==> config.mk <==
export PLATFORM = asap7
export DESIGN_NAME = fila_cmd_gen
export DESIGN_NICKNAME = d
export VERILOG_FILES = /design/src/rtl/fila_pkg.sv /design/src/rtl/btn_debounce.sv /design/src/rtl/fila_cmd_gen.sv
export SDC_FILE = /design/constraint.sdc
export NUM_CORES = 1
export LEC_CHECK = 0
export BUFFER_PORTS_ARGS = -buffer_cell BUFx2_ASAP7_75t_R
export CAP_MARGIN = 20
export CORE_ASPECT_RATIO = 0.75
export CORE_MARGIN = 1
export CORE_UTILIZATION = 55
export CORNER = TC
export DETAILED_ROUTE_END_ITERATION = 6
export PLACE_DENSITY = 0.78
export RECOVER_POWER = 50
export SLEW_MARGIN = 15
export SYNTH_ARGS = -nofsm -noshare
export SYNTH_HDL_FRONTEND = slang
export SYNTH_HIERARCHICAL = 1
export SYNTH_MINIMUM_KEEP_SIZE = 0
export SYNTH_SLANG_ARGS = --single-unit
==> constraint.sdc <==
# times in ps, capacitances in fF
create_clock -name clk_10KHz -period 205 [get_ports clk_10KHz]
set_input_delay 41 -clock clk_10KHz [delete_from_list [all_inputs] [get_ports clk_10KHz]]
set_output_delay 41 -clock clk_10KHz [all_outputs]
set_load 3 [all_outputs]
==> src/rtl/fila_pkg.sv <==
// rtl/fila_pkg.sv - shared types and sizes for the fila queue and its command front-end
package fila_pkg;
  typedef enum logic [1:0] {IDLE, ISSUE_ENQ, ISSUE_DEQ, HOLD} cmd_state_t;
  localparam int FILA_DEPTH = 8;
  localparam int FILA_W     = 8;
endpackage

==> src/rtl/btn_debounce.sv <==
// rtl/btn_debounce.sv - 2-flop synchronizer, stability counter and press (rise) pulse for one button
module btn_debounce #(
  parameter int DEB_CYCLES = 20
) (
  input  logic clk_i,
  input  logic rst_i,
  input  logic btn_i,
  output logic rise_o
);
  localparam int CW = $clog2(DEB_CYCLES + 1);

  logic          sync1_q, sync2_q;
  logic          deb_q, deb_d;
  logic          rise_q, rise_d;
  logic [CW-1:0] cnt_q, cnt_d;
  logic          flip;

  // The level flips on the DEB_CYCLES-th consecutive cycle of disagreement.
  assign flip = (sync2_q != deb_q) && (cnt_q == CW'(DEB_CYCLES - 1));

  always_comb begin
    deb_d  = deb_q;
    cnt_d  = cnt_q;
    rise_d = flip & sync2_q;
    if (sync2_q == deb_q) begin
      cnt_d = '0;
    end else if (flip) begin
      cnt_d = '0;
      deb_d = sync2_q;
    end else begin
      cnt_d = cnt_q + 1'b1;
    end
  end

  always_ff @(posedge clk_i or posedge rst_i) begin
    if (rst_i) begin
      sync1_q <= 1'b0;
      sync2_q <= 1'b0;
      deb_q   <= 1'b0;
      cnt_q   <= '0;
      rise_q  <= 1'b0;
    end else begin
      sync1_q <= btn_i;
      sync2_q <= sync1_q;
      deb_q   <= deb_d;
      cnt_q   <= cnt_d;
      rise_q  <= rise_d;
    end
  end

  assign rise_o = rise_q;
endmodule

==> src/rtl/fila_cmd_gen.sv <==
// rtl/fila_cmd_gen.sv - turns debounced button presses into spaced enqueue/dequeue strobes for fila
module fila_cmd_gen
  import fila_pkg::*;
#(
  parameter int DEB_CYCLES = 20,
  parameter int HOLDOFF    = 3,
  parameter int DEPTH      = FILA_DEPTH
) (
  input  logic              clk_10KHz,
  input  logic              reset,
  input  logic              btn_enq,
  input  logic              btn_deq,
  input  logic [FILA_W-1:0] sw_data,
  input  logic [FILA_W-1:0] len_in,
  output logic [FILA_W-1:0] data_out,
  output logic              enqueue_out,
  output logic              dequeue_out,
  output logic              busy_out,
  output logic              reject_out
);
  localparam int HW = $clog2(HOLDOFF + 1);

  cmd_state_t        state_q, state_d;
  logic [HW-1:0]     hold_q, hold_d;
  logic [FILA_W-1:0] sw_s1_q, sw_s2_q;
  logic [FILA_W-1:0] data_q, data_d;
  logic              enq_q, enq_d, deq_q, deq_d, busy_q, busy_d, rej_q, rej_d;
  logic              enq_rise, deq_rise, full, empty;

  btn_debounce #(.DEB_CYCLES(DEB_CYCLES)) u_deb_enq (
    .clk_i (clk_10KHz),
    .rst_i (reset),
    .btn_i (btn_enq),
    .rise_o(enq_rise)
  );

  btn_debounce #(.DEB_CYCLES(DEB_CYCLES)) u_deb_deq (
    .clk_i (clk_10KHz),
    .rst_i (reset),
    .btn_i (btn_deq),
    .rise_o(deq_rise)
  );

  assign full  = (len_in >= FILA_W'(DEPTH));
  assign empty = (len_in == '0);

  always_comb begin
    state_d = state_q;
    hold_d  = hold_q;
    data_d  = data_q;
    enq_d   = 1'b0;
    deq_d   = 1'b0;
    rej_d   = 1'b0;
    case (state_q)
      IDLE: begin
        // Simultaneous presses: enqueue wins, the dequeue is dropped.
        if (enq_rise) begin
          rej_d = full | deq_rise;
          if (!full) begin
            state_d = ISSUE_ENQ;
            enq_d   = 1'b1;
            data_d  = sw_s2_q;
          end
        end else if (deq_rise) begin
          if (empty) begin
            rej_d = 1'b1;
          end else begin
            state_d = ISSUE_DEQ;
            deq_d   = 1'b1;
          end
        end
      end
      ISSUE_ENQ, ISSUE_DEQ: begin
        state_d = HOLD;
        hold_d  = '0;
        rej_d   = enq_rise | deq_rise;
      end
      HOLD: begin
        rej_d = enq_rise | deq_rise;
        if (hold_q == HW'(HOLDOFF - 1)) begin
          state_d = IDLE;
          hold_d  = '0;
        end else begin
          hold_d = hold_q + 1'b1;
        end
      end
      default: state_d = IDLE;
    endcase
    busy_d = (state_d != IDLE);
  end

  always_ff @(posedge clk_10KHz or posedge reset) begin
    if (reset) begin
      state_q <= IDLE;
      hold_q  <= '0;
      sw_s1_q <= '0;
      sw_s2_q <= '0;
      data_q  <= '0;
      enq_q   <= 1'b0;
      deq_q   <= 1'b0;
      busy_q  <= 1'b0;
      rej_q   <= 1'b0;
    end else begin
      state_q <= state_d;
      hold_q  <= hold_d;
      sw_s1_q <= sw_data;
      sw_s2_q <= sw_s1_q;
      data_q  <= data_d;
      enq_q   <= enq_d;
      deq_q   <= deq_d;
      busy_q  <= busy_d;
      rej_q   <= rej_d;
    end
  end

  assign data_out    = data_q;
  assign enqueue_out = enq_q;
  assign dequeue_out = deq_q;
  assign busy_out    = busy_q;
  assign reject_out  = rej_q;
endmodule

# Word-level counts from Yosys, hierarchy flattened

Cells that the tools add are included.

Order comparisons: 1
Muxes and demuxes: 23
Reductions and logical operators: 11
Bitwise operators: 7
Equal/unequal tests: 10
$add $sub $neg: 3

Operator list:

| kind                                                                                 | count |
|---|---|
| 5-bit two-way mux                                                                    | 4 |
| 2-bit two-way mux                                                                    | 6 |
| 5-bit by 1-bit adder with 5-bit output (second input constant)                       | 2 |
| 5-bit == test (second input constant)                                                | 2 |
| 1-bit two-way mux                                                                    | 10 |
| 8-bit by 4-bit greater-or-equal comparator with 1-bit output (second input constant) | 1 |
| 8-bit zero test                                                                      | 1 |
| 2-bit == test (second input constant)                                                | 3 |
| 2-bit case mux with 3 select lines                                                   | 1 |
| 2-bit case mux with 2 select lines                                                   | 1 |
| 2-bit AND reduction                                                                  | 2 |
| 2-bit nonzero test                                                                   | 2 |
| 1-bit inverter                                                                       | 3 |
| 3-bit AND reduction                                                                  | 1 |
| 3-bit OR reduction                                                                   | 1 |
| 2-bit by 1-bit adder with 2-bit output (second input constant)                       | 1 |
| 1-bit AND                                                                            | 2 |
| 1-bit == test                                                                        | 2 |
| 2-bit by 1-bit == test with 1-bit output (second input constant)                     | 1 |
| 1-bit logical AND                                                                    | 2 |
| 2-bit zero test                                                                      | 1 |
| 1-bit inequality test                                                                | 2 |
| 1-bit OR                                                                             | 2 |
| 1-bit case mux with 2 select lines                                                   | 1 |
| 2-bit OR reduction                                                                   | 1 |

Input bits: 20
Output and inout port bits: 12
Bits in registers: 50
Logic and storage cells: 74

# Logic depth before layout (Yosys ltp)

Gate-level depths: netlist of run 1.

Word-level depth: 6
Mapped depth: 5
Gate-level depth less buffers: 4

# By module

The synthesis of run 1 kept the hierarchy.

By module, submodules not included:

| module       | area each (um^2) | cells an instance | sequential area each (um^2) | times used |
|---|---|---|---|---|
| fila_cmd_gen | 17.758           | 103               | 12.131                      | 1 |
| btn_debounce | 6.051            | 37                | 3.412                       | 2 |

# Least setup slack after synthesis of run 1

OpenSTA, ideal clock, no wires.

Path type: in2reg
From: input port len_in[3]
To: register rej_q (netlist: reject_out)
Setup time: 24.4 ps
Arrival: 173.2 ps
Required time: 180.6 ps
Stages on the path: 4
Setup slack: 7.4 ps
Buffers on the path: 1
Cell sequence: OR5x1 -> BUFx6f -> OA211x2 -> AOI21x1

Word-level cells in the longest chain between the ends: 5
Elaborated cells on any way between the ends: 7
Those cells by class: order compare (1); mux (4); bitwise (1); reduce/logical (1)

Ends and longest elaborated chain:

| what                                                                                                 | RTL line            | RTL |
|---|---|---|
| start, declared                                                                                      | fila_cmd_gen.sv:14  | `input logic [FILA_W-1:0] len_in,` |
| branches (longest 3 deep; another with 8-bit by 4-bit greater-or-equal comparator with 1-bit output) | --                  |  |
| 1-bit two-way mux (*)                                                                                | fila_cmd_gen.sv:57  | `if (enq_rise) begin` |
| 1-bit case mux with 2 select lines (*)                                                               | fila_cmd_gen.sv:54  | `case (state_q)` |
| via rej_d                                                                                            | fila_cmd_gen.sv:27  | `logic enq_q, enq_d, deq_q, deq_d, busy_q, busy_d, rej_q, rej_d;` |
| end signal, assigned                                                                                 | fila_cmd_gen.sv:112 | `rej_q <= rej_d;` |
| end, declared                                                                                        | fila_cmd_gen.sv:27  |  |

Mark *: on every way through the listed nets, which the timed path passes.
A chain may end at the register's enable or synchronous reset.

# Final worst setup path of run 1

From: register data_q[2] (netlist: data_out[2])
To: output port data_out[2]

RTL lines:

| what                   | RTL line            | RTL |
|---|---|---|
| start, declared        | fila_cmd_gen.sv:26  | `logic [FILA_W-1:0] data_q, data_d;` |
| start signal, assigned | fila_cmd_gen.sv:108 | `data_q <= data_d;` |
| end, declared          | fila_cmd_gen.sv:15  | `output logic [FILA_W-1:0] data_out,` |

No word-level cell between the ends.

==> summary.txt, run 1 <==
critical path data arrival time: 163 ps
Fin. Hold Viols: 0
Synth Register Bits: 50
WHS: 9.299 ps
crit path kind: flip-flop to primary output
most frequent cells in the layout: DFFASRHQNx1 (50), TIEHIx1 (50), BUFx2 (49)
Clk Latency, worst-skew pair: 57 ps
io pins: 32
Antenna Nets Post-Route: 0
syn avg cell area: 0.1687 um^2
post-synthesis cell count: 177
routed vias/inst: 5.497
Die X: 10.51 um
DRT Wirelength: 453 um
Initial Util: 0.5672
CTS clk-pin slew, worst paths: 45 ps
total chip power: 510.2 uW
leading area contributor after synthesis: DFFASRHQNx1
synth top area cells: DFFASRHQNx1 (63%), INVx1 (6.3%), OA21x2 (4.1%)
row count: 23
vias: 1,847
PwrDens: 13,220 nW/um^2
CTS Root Cell: BUFx2
routability cong.: 0.5079
Clock Skew: 6.211 ps
synth warn: 34
TritonCTS Buffers: 5
vias in the first global route: 1,853
Max Used Layer: M5
DRC: 0
Synth-to-Final Area Change: 29.30%
final net count: 309
mean routed wirelength per cell: 1.348 um
Hold Crit Start: sw_data[1]
Leak Pwr: 27.15 nW
Seq/Total Area, Yosys: 0.6348
CTS max path bufs: 2
CP max FO: 2
First-pass DRT Iterations: 3
actual slew at the worst max-slew pin: 146.8 ps
synth unique cells: 27
RR Startpoint: u_deb_deq/cnt_q[0]$_DFF_PP0_
largest net degree at the start of global routing: 33
initial DRC count: 50
CTS tree: built
Worst setup startpoint: data_out[2]$_DFFE_PP0P_
port buffer count: 31
Final min period: 204.3 ps
Fill cells: 244
Worst setup EP type: primary output
worst-case vdd ir drop: 6.144 mV
Die Area: 88.07 um^2
CORE AREA: 52.65 um^2
Worst setup SP type: flip-flop
largest family of logic cells by synthesized area: simple AND/OR/NAND/NOR gates
first-pass GRT wire length: 774 um
pre-CTS setup slack: -14.45 ps
status: finished, final reports clean
WL M4: 44 um
H-tree levels: 2
die height: 8.381 um
post-synthesis compound-gate area fraction: 0.1025
final global-route overflow total: 0
max_cap viols: 0
M3 WL: 231 um
Final Util: 0.7333
RSZ-0062 raised after global routing: true
xor/xnor share of the synthesized area: 0.03223
Worst Hold Class: input port to flip-flop
Post-Syn Area: 29.86 um^2
fmax: 4896 MHz
Finish-stage setup viols: 0
M2 Wirelength: 159 um
n_diodes: 0
share of layout cells above drive strength 1: 0.4241
top cell type's share of synthesized area: 0.6348
total global-route track usage: 0.06849
final worst slack: 0.7419 ps
area share of fa/ha/maj cells after synthesis: 0
Tcrit/Tclk final: 0.9964
dpl hpwl: 332.7 um
Worst slew margin: 0.5411
simple-gate portion of the synthesized area: 0.1479
Sink Count: 50
final slew viol count: 0
critical path data required time: 164 ps
cell families (layout without fill, tap and decap cells):
group,Yosys count,count (layout)
flops,50,50
compound gates,26,26
buf+inv,48,114
other cells,3,50
xor+xnor,6,6
simple gates,44,44
timing repair:
item,4_1_cts,5_1_grt
setup buffers,1,2
hold buffers,21,0
setup endpoints to repair,5,15
gates resized for setup,5,6
hold endpoints to repair,28,0
Yosys cell counts:
library cell	n
BUFx3	1
INVx3	2
AO21x2	1
OR4x1	4
BUFx6f	1
OA21x2	12
NOR3x1	1
OA31x2	1
AND2x2	12
OAI21x1	3
XOR2x2	6
OR2x2	2
OR3x1	5
NOR2x1	4
BUFx2	1
NAND2x2	2
OR5x1	1
NAND2x1	1
AND3x1	2
AO211x2	1
AOI21x1	5
OA211x2	3
OR4x2	8
AND4x2	2
INVx1	43
DFFASRHQNx1	50
TIEHIx1	3
where the power goes:
part           internal, mW  switching (mW)  leakage (nW)
logic                0.0517          0.0524          18.0
clock network        0.0641          0.0899         0.989
registers             0.232          0.0201          8.17
total                 0.348           0.162          27.1
critical path: stages (launching register included):
cell         delay (ps)
DFFASRHQNx1          67
INVx1                17
BUFx3                23
per-layer routing:
| metal | GRT usage | vias up |
|---|---|---|
| M7 | 0 | - |
| M6 | 0 | 0 |
| M5 | 0.02147 | 0 |
| M4 | 0.02877 | 23 |
| M3 | 0.1405 | 105 |
| M2 | 0.1462 | 996 |
| M1 | - | 723 |
area by class of cell:
class	count	area, um^2	area share
clock buffers	7	0.7436	0.01926
clock inverters	1	0.08748	0.002266
inverters	45	2.041	0.05287
multi-input cells	76	8.500	0.2202
flip-flops and latches	50	18.95	0.4909
well taps	46	1.341	0.03474
tie cells	50	2.187	0.05665
repair buffers	61	4.753	0.1231
sequential cells by signal, summed over array words and instances (netlist names), 2 cells and up:
signal,flops
sw_s1_q,8
data_out,8
sw_s2_q,8
hold_q,2
u_deb_deq/cnt_q,5
state_q,2
u_deb_enq/cnt_q,5
final timing paths:
path / end / slack, ps / cells past startpoint
hold reg to reg: sw_s2_q[7]$_DFF_PP0_ / 40 / 1
hold / removal: sw_s1_q[1]$_DFF_PP0_ / 9 / 3
min in group asynchronous: u_deb_enq/cnt_q[4]$_DFF_PP0_ / 10 / 3
setup reg to reg: u_deb_deq/cnt_q[3]$_DFF_PP0_ / 5 / 3
max in group asynchronous: data_out[0]$_DFFE_PP0P_ / 122 / 4
setup / recovery: data_out[2] / 0.7 / 2
metrics by stage:
step / instances / TNS [ps] / cell area, um^2
after floorplan: 224 / 0 / 31.92
after global placement: 304 / -87.56 / 35.79
after detailed placement: 304 / -102.3 / 35.79
after CTS: 334 / 0 / 38.32
after global routing: 336 / -24.59 / 38.61
final: 336 / 0 / 38.61
No activity file was read; power rests on OpenSTA's default activity.
==> run 2, diff against run 1 <==
--- a/config.mk
+++ b/config.mk
@@ -7,12 +7,14 @@
 export LEC_CHECK = 0
 export BUFFER_PORTS_ARGS = -buffer_cell BUFx2_ASAP7_75t_R
 export CAP_MARGIN = 20
+export CELL_PAD_IN_SITES_DETAIL_PLACEMENT = 0
+export CELL_PAD_IN_SITES_GLOBAL_PLACEMENT = 1
 export CORE_ASPECT_RATIO = 0.75
 export CORE_MARGIN = 1
-export CORE_UTILIZATION = 55
+export CORE_UTILIZATION = 47
 export CORNER = TC
 export DETAILED_ROUTE_END_ITERATION = 6
-export PLACE_DENSITY = 0.78
+export PLACE_DENSITY = 0.8
 export RECOVER_POWER = 50
 export SLEW_MARGIN = 15
 export SYNTH_ARGS = -nofsm -noshare
==> run 2 against run 1 <==
Effect of this change:
- sequential power barely moved
- largest cell class unchanged
- critical endpoint is now data_out[0]
- utilization decreased by 10 points
- non-clock buffer count grew 2
- wire length shrank 5.3%
- critical path type unchanged
==> summary.txt, run 2 (synthesized netlist as in run 1, its figures left out) <==
status: finished, final reports clean
vias: 1,824
CP peak stage delay: 66 ps
total global-route track usage: 0.05713
dpl hpwl: 309.4 um
fmax: 4885 MHz
largest net degree at the start of global routing: 33
CP max stage cell: DFFASRHQNx1
max_cap viols: 0
Tcrit/Tclk final: 0.9987
Worst slew margin: 0.5439
Leak Pwr: 27.57 nW
Placed Instances: 308
TritonCTS Buffers: 5
final worst slack: 0.2751 ps
Worst setup EP type: primary output
share of layout cells above drive strength 1: 0.4247
CP Cell Sequence: INVx1, BUFx3
most frequent cells in the layout: DFFASRHQNx1 (50), TIEHIx1 (50), BUFx2 (48)
Finish-stage setup viols: 0
CTS max path bufs: 2
Die Area: 99.73 um^2
mean routed wirelength per cell: 1.254 um
CTS clk-pin slew, worst paths: 49 ps
Final min period: 204.7 ps
die height: 8.902 um
io pins: 32
First-pass DRT Iterations: 2
final slew viol count: 0
n_diodes: 0
crit-path leading delay family: flip-flops
row count: 25
initial DRC count: 28
DRT Wirelength: 429 um
first-pass GRT wire length: 721 um
final net count: 311
Clock Skew: 6.872 ps
Post-DP Area: 36.03 um^2
CTS tree: built
Die X: 11.20 um
CP Buf/Inv Count: 2
CTS Root Cell: BUFx2
critical path data required time: 164 ps
Clk Latency, worst-skew pair: 59 ps
port buffer count: 31
Initial Util: 0.4847
Sink Count: 50
CP max FO: 2
Cell Count, Final, Fillers Out: 342
crit path kind: flip-flop to primary output
routability cong.: 0.4971
RSZ-0062 raised after global routing: true
Final Cell Area: 38.80 um^2
CORE AREA: 61.60 um^2
critical path data arrival time: 164 ps
final global-route overflow total: 0
DRC: 0
PwrDens: 12,450 nW/um^2
Fin. Hold Viols: 0
total chip power: 483.0 uW
pre-CTS setup slack: -15.25 ps
Synth-to-Final Area Change: 29.93%
Worst setup SP type: flip-flop
actual slew at the worst max-slew pin: 146.0 ps
WHS: 5.471 ps
Fill cells: 352
H-tree levels: 2
vias in the first global route: 1,734
Antenna Nets Post-Route: 0
worst-case vdd ir drop: 3.423 mV
routed vias/inst: 5.333
Worst Hold Class: input port to flip-flop
run 2: what timing repair did:
item	4_1_cts	5_1_grt
hold endpoints to repair	28	0
setup buffers	1	4
setup endpoints to repair	8	15
gates resized for setup	8	3
hold buffers	21	0
run 2: metal layers:
| metal | vias up | global-route usage | share of wire | wire, um |
|---|---|---|---|---|
| M2 | 1005 | 0.1277 | 0.40 | 173 |
| M7 | - | 0 | 0 | 0 |
| M3 | 67 | 0.1041 | 0.46 | 199 |
| M1 | 727 | - | - | - |
| M4 | 25 | 0.02537 | 0.082 | 35 |
| M6 | 0 | 0 | 0 | 0 |
| M5 | 0 | 0.02511 | 0.047 | 20 |
run 2: layout make-up:
type                            instances  area [um^2]  area share
Clock buffer                            5       0.3645    0.009395
Inverter                               45        2.027     0.05224
Tie cell                               50        2.187     0.05637
Timing Repair Buffer                   63        5.059      0.1304
Multi-Input combinational cell         76        8.500      0.2191
Sequential cell                        50        18.95      0.4885
Tap cell                               50        1.458     0.03758
Clock inverter                          3       0.2479    0.006389
run 2: power breakdown:
group          internal [mW]  switching, mW
sequential             0.232         0.0198
clock                 0.0321         0.0962
combinational         0.0519         0.0512
total                  0.316          0.167
run 2: worst min-delay path, delay by kind of cell:
family	cells	cell delay, ps
buffers and inverters	3	49
run 2: path summary, 6_finish.rpt:
kind,slack (ps),depth (start not counted),to,from
setup / recovery,0.3,2,data_out[0],data_out[0]$_DFFE_PP0P_
hold / removal,5,3,sw_s1_q[4]$_DFF_PP0_,sw_data[4]
setup reg to reg,10,3,u_deb_enq/cnt_q[3]$_DFF_PP0_,u_deb_enq/cnt_q[2]$_DFF_PP0_
hold reg to reg,38,1,sw_s2_q[3]$_DFF_PP0_,sw_s1_q[3]$_DFF_PP0_
max in group asynchronous,124,4,state_q[1]$_DFF_PP0_,reset
min in group asynchronous,8,3,u_deb_deq/cnt_q[2]$_DFF_PP0_,reset
run 2: per-stage QoR:
step	utilization	TNS (ps)
2_1_floorplan	-	0
3_3_place_gp	0.5849	-122.0
3_5_place_dp	0.5849	-120.8
4_1_cts	0.6230	-2.579
5_1_grt	0.6298	-58.53
6_report	0.6298	0
==> run 3, diff against run 2 <==
--- a/config.mk
+++ b/config.mk
@@ -5,6 +5,7 @@
 export SDC_FILE = /design/constraint.sdc
 export NUM_CORES = 1
 export LEC_CHECK = 0
+export ABC_AREA = 1
 export BUFFER_PORTS_ARGS = -buffer_cell BUFx2_ASAP7_75t_R
 export CAP_MARGIN = 20
 export CELL_PAD_IN_SITES_DETAIL_PLACEMENT = 0
==> run 3 against run 2 <==
Effect of this change:
- register-to-register slack worse by 2 ps
- sequential power up 4%
- total power up 7.3%
- non-clock buffer count up 1
- combinational power about the same
- synthesized cell count up 20%
- global-route usage up 0.053 points
- critical path type unchanged
- critical endpoint unchanged
- largest cell class unchanged
- highest routed layer unchanged
==> summary.txt, run 3 <==
status: finished, final reports clean
Finish-stage setup viols: 0
Synth-to-Final Area Change: 26.47%
RSZ-0062 raised after global routing: true
TritonCTS Buffers: 5
max_cap viols: 0
routed vias/inst: 5.199
xor/xnor share of the synthesized area: 0.01906
vias in the first global route: 1,947
CTS clk-pin slew, worst paths: 45 ps
top cell type's share of synthesized area: 0.5633
final global-route overflow total: 0
Clock Skew: 6.674 ps
CP max FO: 2
Sw Share: 0.3223
post-synthesis compound-gate area fraction: 0.09055
io pins: 32
Worst Reg-to-Reg Cells: 4
critical path data required time: 164 ps
combinational power share: 0.193
Clk pwr share: 0.298
Fin Setup TNS: 0 ps
n_diodes: 0
final slew viol count: 0
CP Cell Sequence: INVx1, BUFx3
row count: 26
PwrDens: 12,180 nW/um^2
reg2reg end: data_out[0]$_DFFE_PP0P_
ys async rst share: 1.000
synth warn: 34
Worst slew margin: 0.5752
Min-Delay Endpoint: sw_s1_q[5]$_DFF_PP0_
dpl hpwl: 350.5 um
Hold Crit Start: sw_data[5]
Leak Pwr: 29.01 nW
WHS: 8.574 ps
critical path data arrival time: 163 ps
Seq/Total Area, Yosys: 0.5633
worst-case vdd ir drop: 5.028 mV
CTS max path bufs: 2
Worst setup SP type: flip-flop
total global-route track usage: 0.05766
Die X: 11.77 um
leading area contributor after synthesis: DFFASRHQNx1
largest net degree at the start of global routing: 33
port buffer count: 31
syn avg cell area: 0.1587 um^2
simple-gate portion of the synthesized area: 0.2288
largest family of logic cells by synthesized area: simple AND/OR/NAND/NOR gates
Worst Hold Class: input port to flip-flop
first-pass GRT wire length: 813 um
hold depth: 3
area share of fa/ha/maj cells after synthesis: 0
CORE AREA: 68.23 um^2
R2R Setup Slk: 7 ps
Fin. Hold Viols: 0
RR Startpoint: state_q[1]$_DFF_PP0_
DRT Wirelength: 470 um
Internal: 351.3 uW
DRC: 0
CTS Root Cell: BUFx2
Clk Latency, worst-skew pair: 57 ps
vias: 1,981
Initial Util: 0.4932
Antenna Nets Post-Route: 0
synth unique cells: 22
share of layout cells above drive strength 1: 0.3070
CP peak stage delay: 72 ps
final net count: 348
pre-CTS setup slack: 15.14 ps
Tcrit/Tclk final: 0.9932
total chip power: 518.4 uW
H-tree levels: 2
Post-Syn Area: 33.65 um^2
most frequent cells in the layout: INVx1 (57), DFFASRHQNx1 (50), TIEHIx1 (50)
final worst slack: 1.390 ps
Post-synth top cells: INVx1 (58), DFFASRHQNx1 (50), NOR2x1 (18), NAND2x1 (16), NOR3x1 (10)
die height: 9.328 um
Net Sw Power: 167.1 uW
initial DRC count: 29
main flop type after synthesis: DFFASRHQNx1
routability cong.: 0.5257
Synth Register Bits: 50
synth top area cells: DFFASRHQNx1 (56%), INVx1 (7.5%), NOR3x1 (4.8%)
Sink Count: 50
CP Buf/Inv Count: 2
post-synthesis cell count: 212
Die Area: 109.8 um^2
crit-path leading delay family: flip-flops
cell with the most instances after synthesis: INVx1
actual slew at the worst max-slew pin: 135.9 ps
CP max stage cell: DFFASRHQNx1
mean routed wirelength per cell: 1.234 um
fmax: 4911 MHz
most common cell after layout, fill and taps aside: INVx1
sequential power share: 0.508
Final min period: 203.6 ps
crit path kind: flip-flop to primary output
First-pass DRT Iterations: 3
Worst setup EP type: primary output
CTS tree: built
[run 3: cells by family after synthesis]
group,count (synthesis)
other,3
XOR/XNOR,4
AO/OA/AOI/OAI,28
AND/OR/NAND/NOR,66
buffers and inverters,61
flip-flops,50
[run 3: worst max-delay path by stage]
stage                                       from                           end  slack (ps)  depth (start not counted)
floorplan             u_deb_enq/rise_o$_DFF_PP0_       data_out[0]$_DFFE_PP0P_          11                          6
global placement      u_deb_enq/rise_o$_DFF_PP0_       data_out[1]$_DFFE_PP0P_          18                          5
detailed placement  u_deb_enq/cnt_q[1]$_DFF_PP0_  u_deb_enq/cnt_q[4]$_DFF_PP0_          15                          4
CTS                      data_out[4]$_DFFE_PP0P_                   data_out[4]        0.07                          2
global route             data_out[5]$_DFFE_PP0P_                   data_out[5]          -5                          2
finish                   data_out[0]$_DFFE_PP0P_                   data_out[0]           1                          2
[run 3: layer usage]
layer / wire (um) / up-vias / GRT usage
M6: 0 / 0 / 0
M2: 184 / 1078 / 0.1297
M7: 0 / - / 0
M4: 40 / 22 / 0.02433
M5: 14 / 0 / 0.02105
M1: - / 804 / -
M3: 230 / 77 / 0.1091
[run 3: layout make-up]
| type | count | area [um^2] |
|---|---|---|
| well taps | 52 | 1.516 |
| flip-flops and latches | 50 | 18.95 |
| multi-input cells | 98 | 11.39 |
| clock inverters | 1 | 0.08748 |
| repair buffers | 64 | 5.016 |
| fillers | 379 | 25.68 |
| tie cells | 50 | 2.187 |
| clock buffers | 7 | 0.7436 |
| inverters | 59 | 2.668 |
[run 3: per-stage QoR]
stage | cell area, um^2 | utilization | cells
after floorplan | 35.71 | - | 259
after global placement | 39.54 | 0.5795 | 346
after detailed placement | 39.54 | 0.5795 | 346
after CTS | 42.30 | 0.6199 | 379
after global routing | 42.56 | 0.6237 | 381
final | 42.56 | 0.6237 | 381
[run 3: timing repair]
item / 4_1_cts / 5_1_grt
hold buffers: 21 / 0
setup endpoints to repair: 5 / 13
endpoints found under the hold margin: 28 / 0
setup buffers: 4 / 2
resized for setup: 3 / 7
[run 3: worst register-to-register path: stages, from the launching register on]
cell         delay [ps]
DFFASRHQNx1          81
AND3x4               42
INVx6                19
NOR3x1               26
NOR2x2               13
[run 3: power by group through the flow]
stage | combinational, mW | sequential, mW | clock (mW)
floorplan | 0.0717 | 0.270 | 0
global placement | 0.0904 | 0.271 | 0
detailed placement | 0.0917 | 0.272 | 0
CTS | 0.0990 | 0.263 | 0.157
global route | 0.107 | 0.265 | 0.165
finish | 0.100 | 0.263 | 0.155
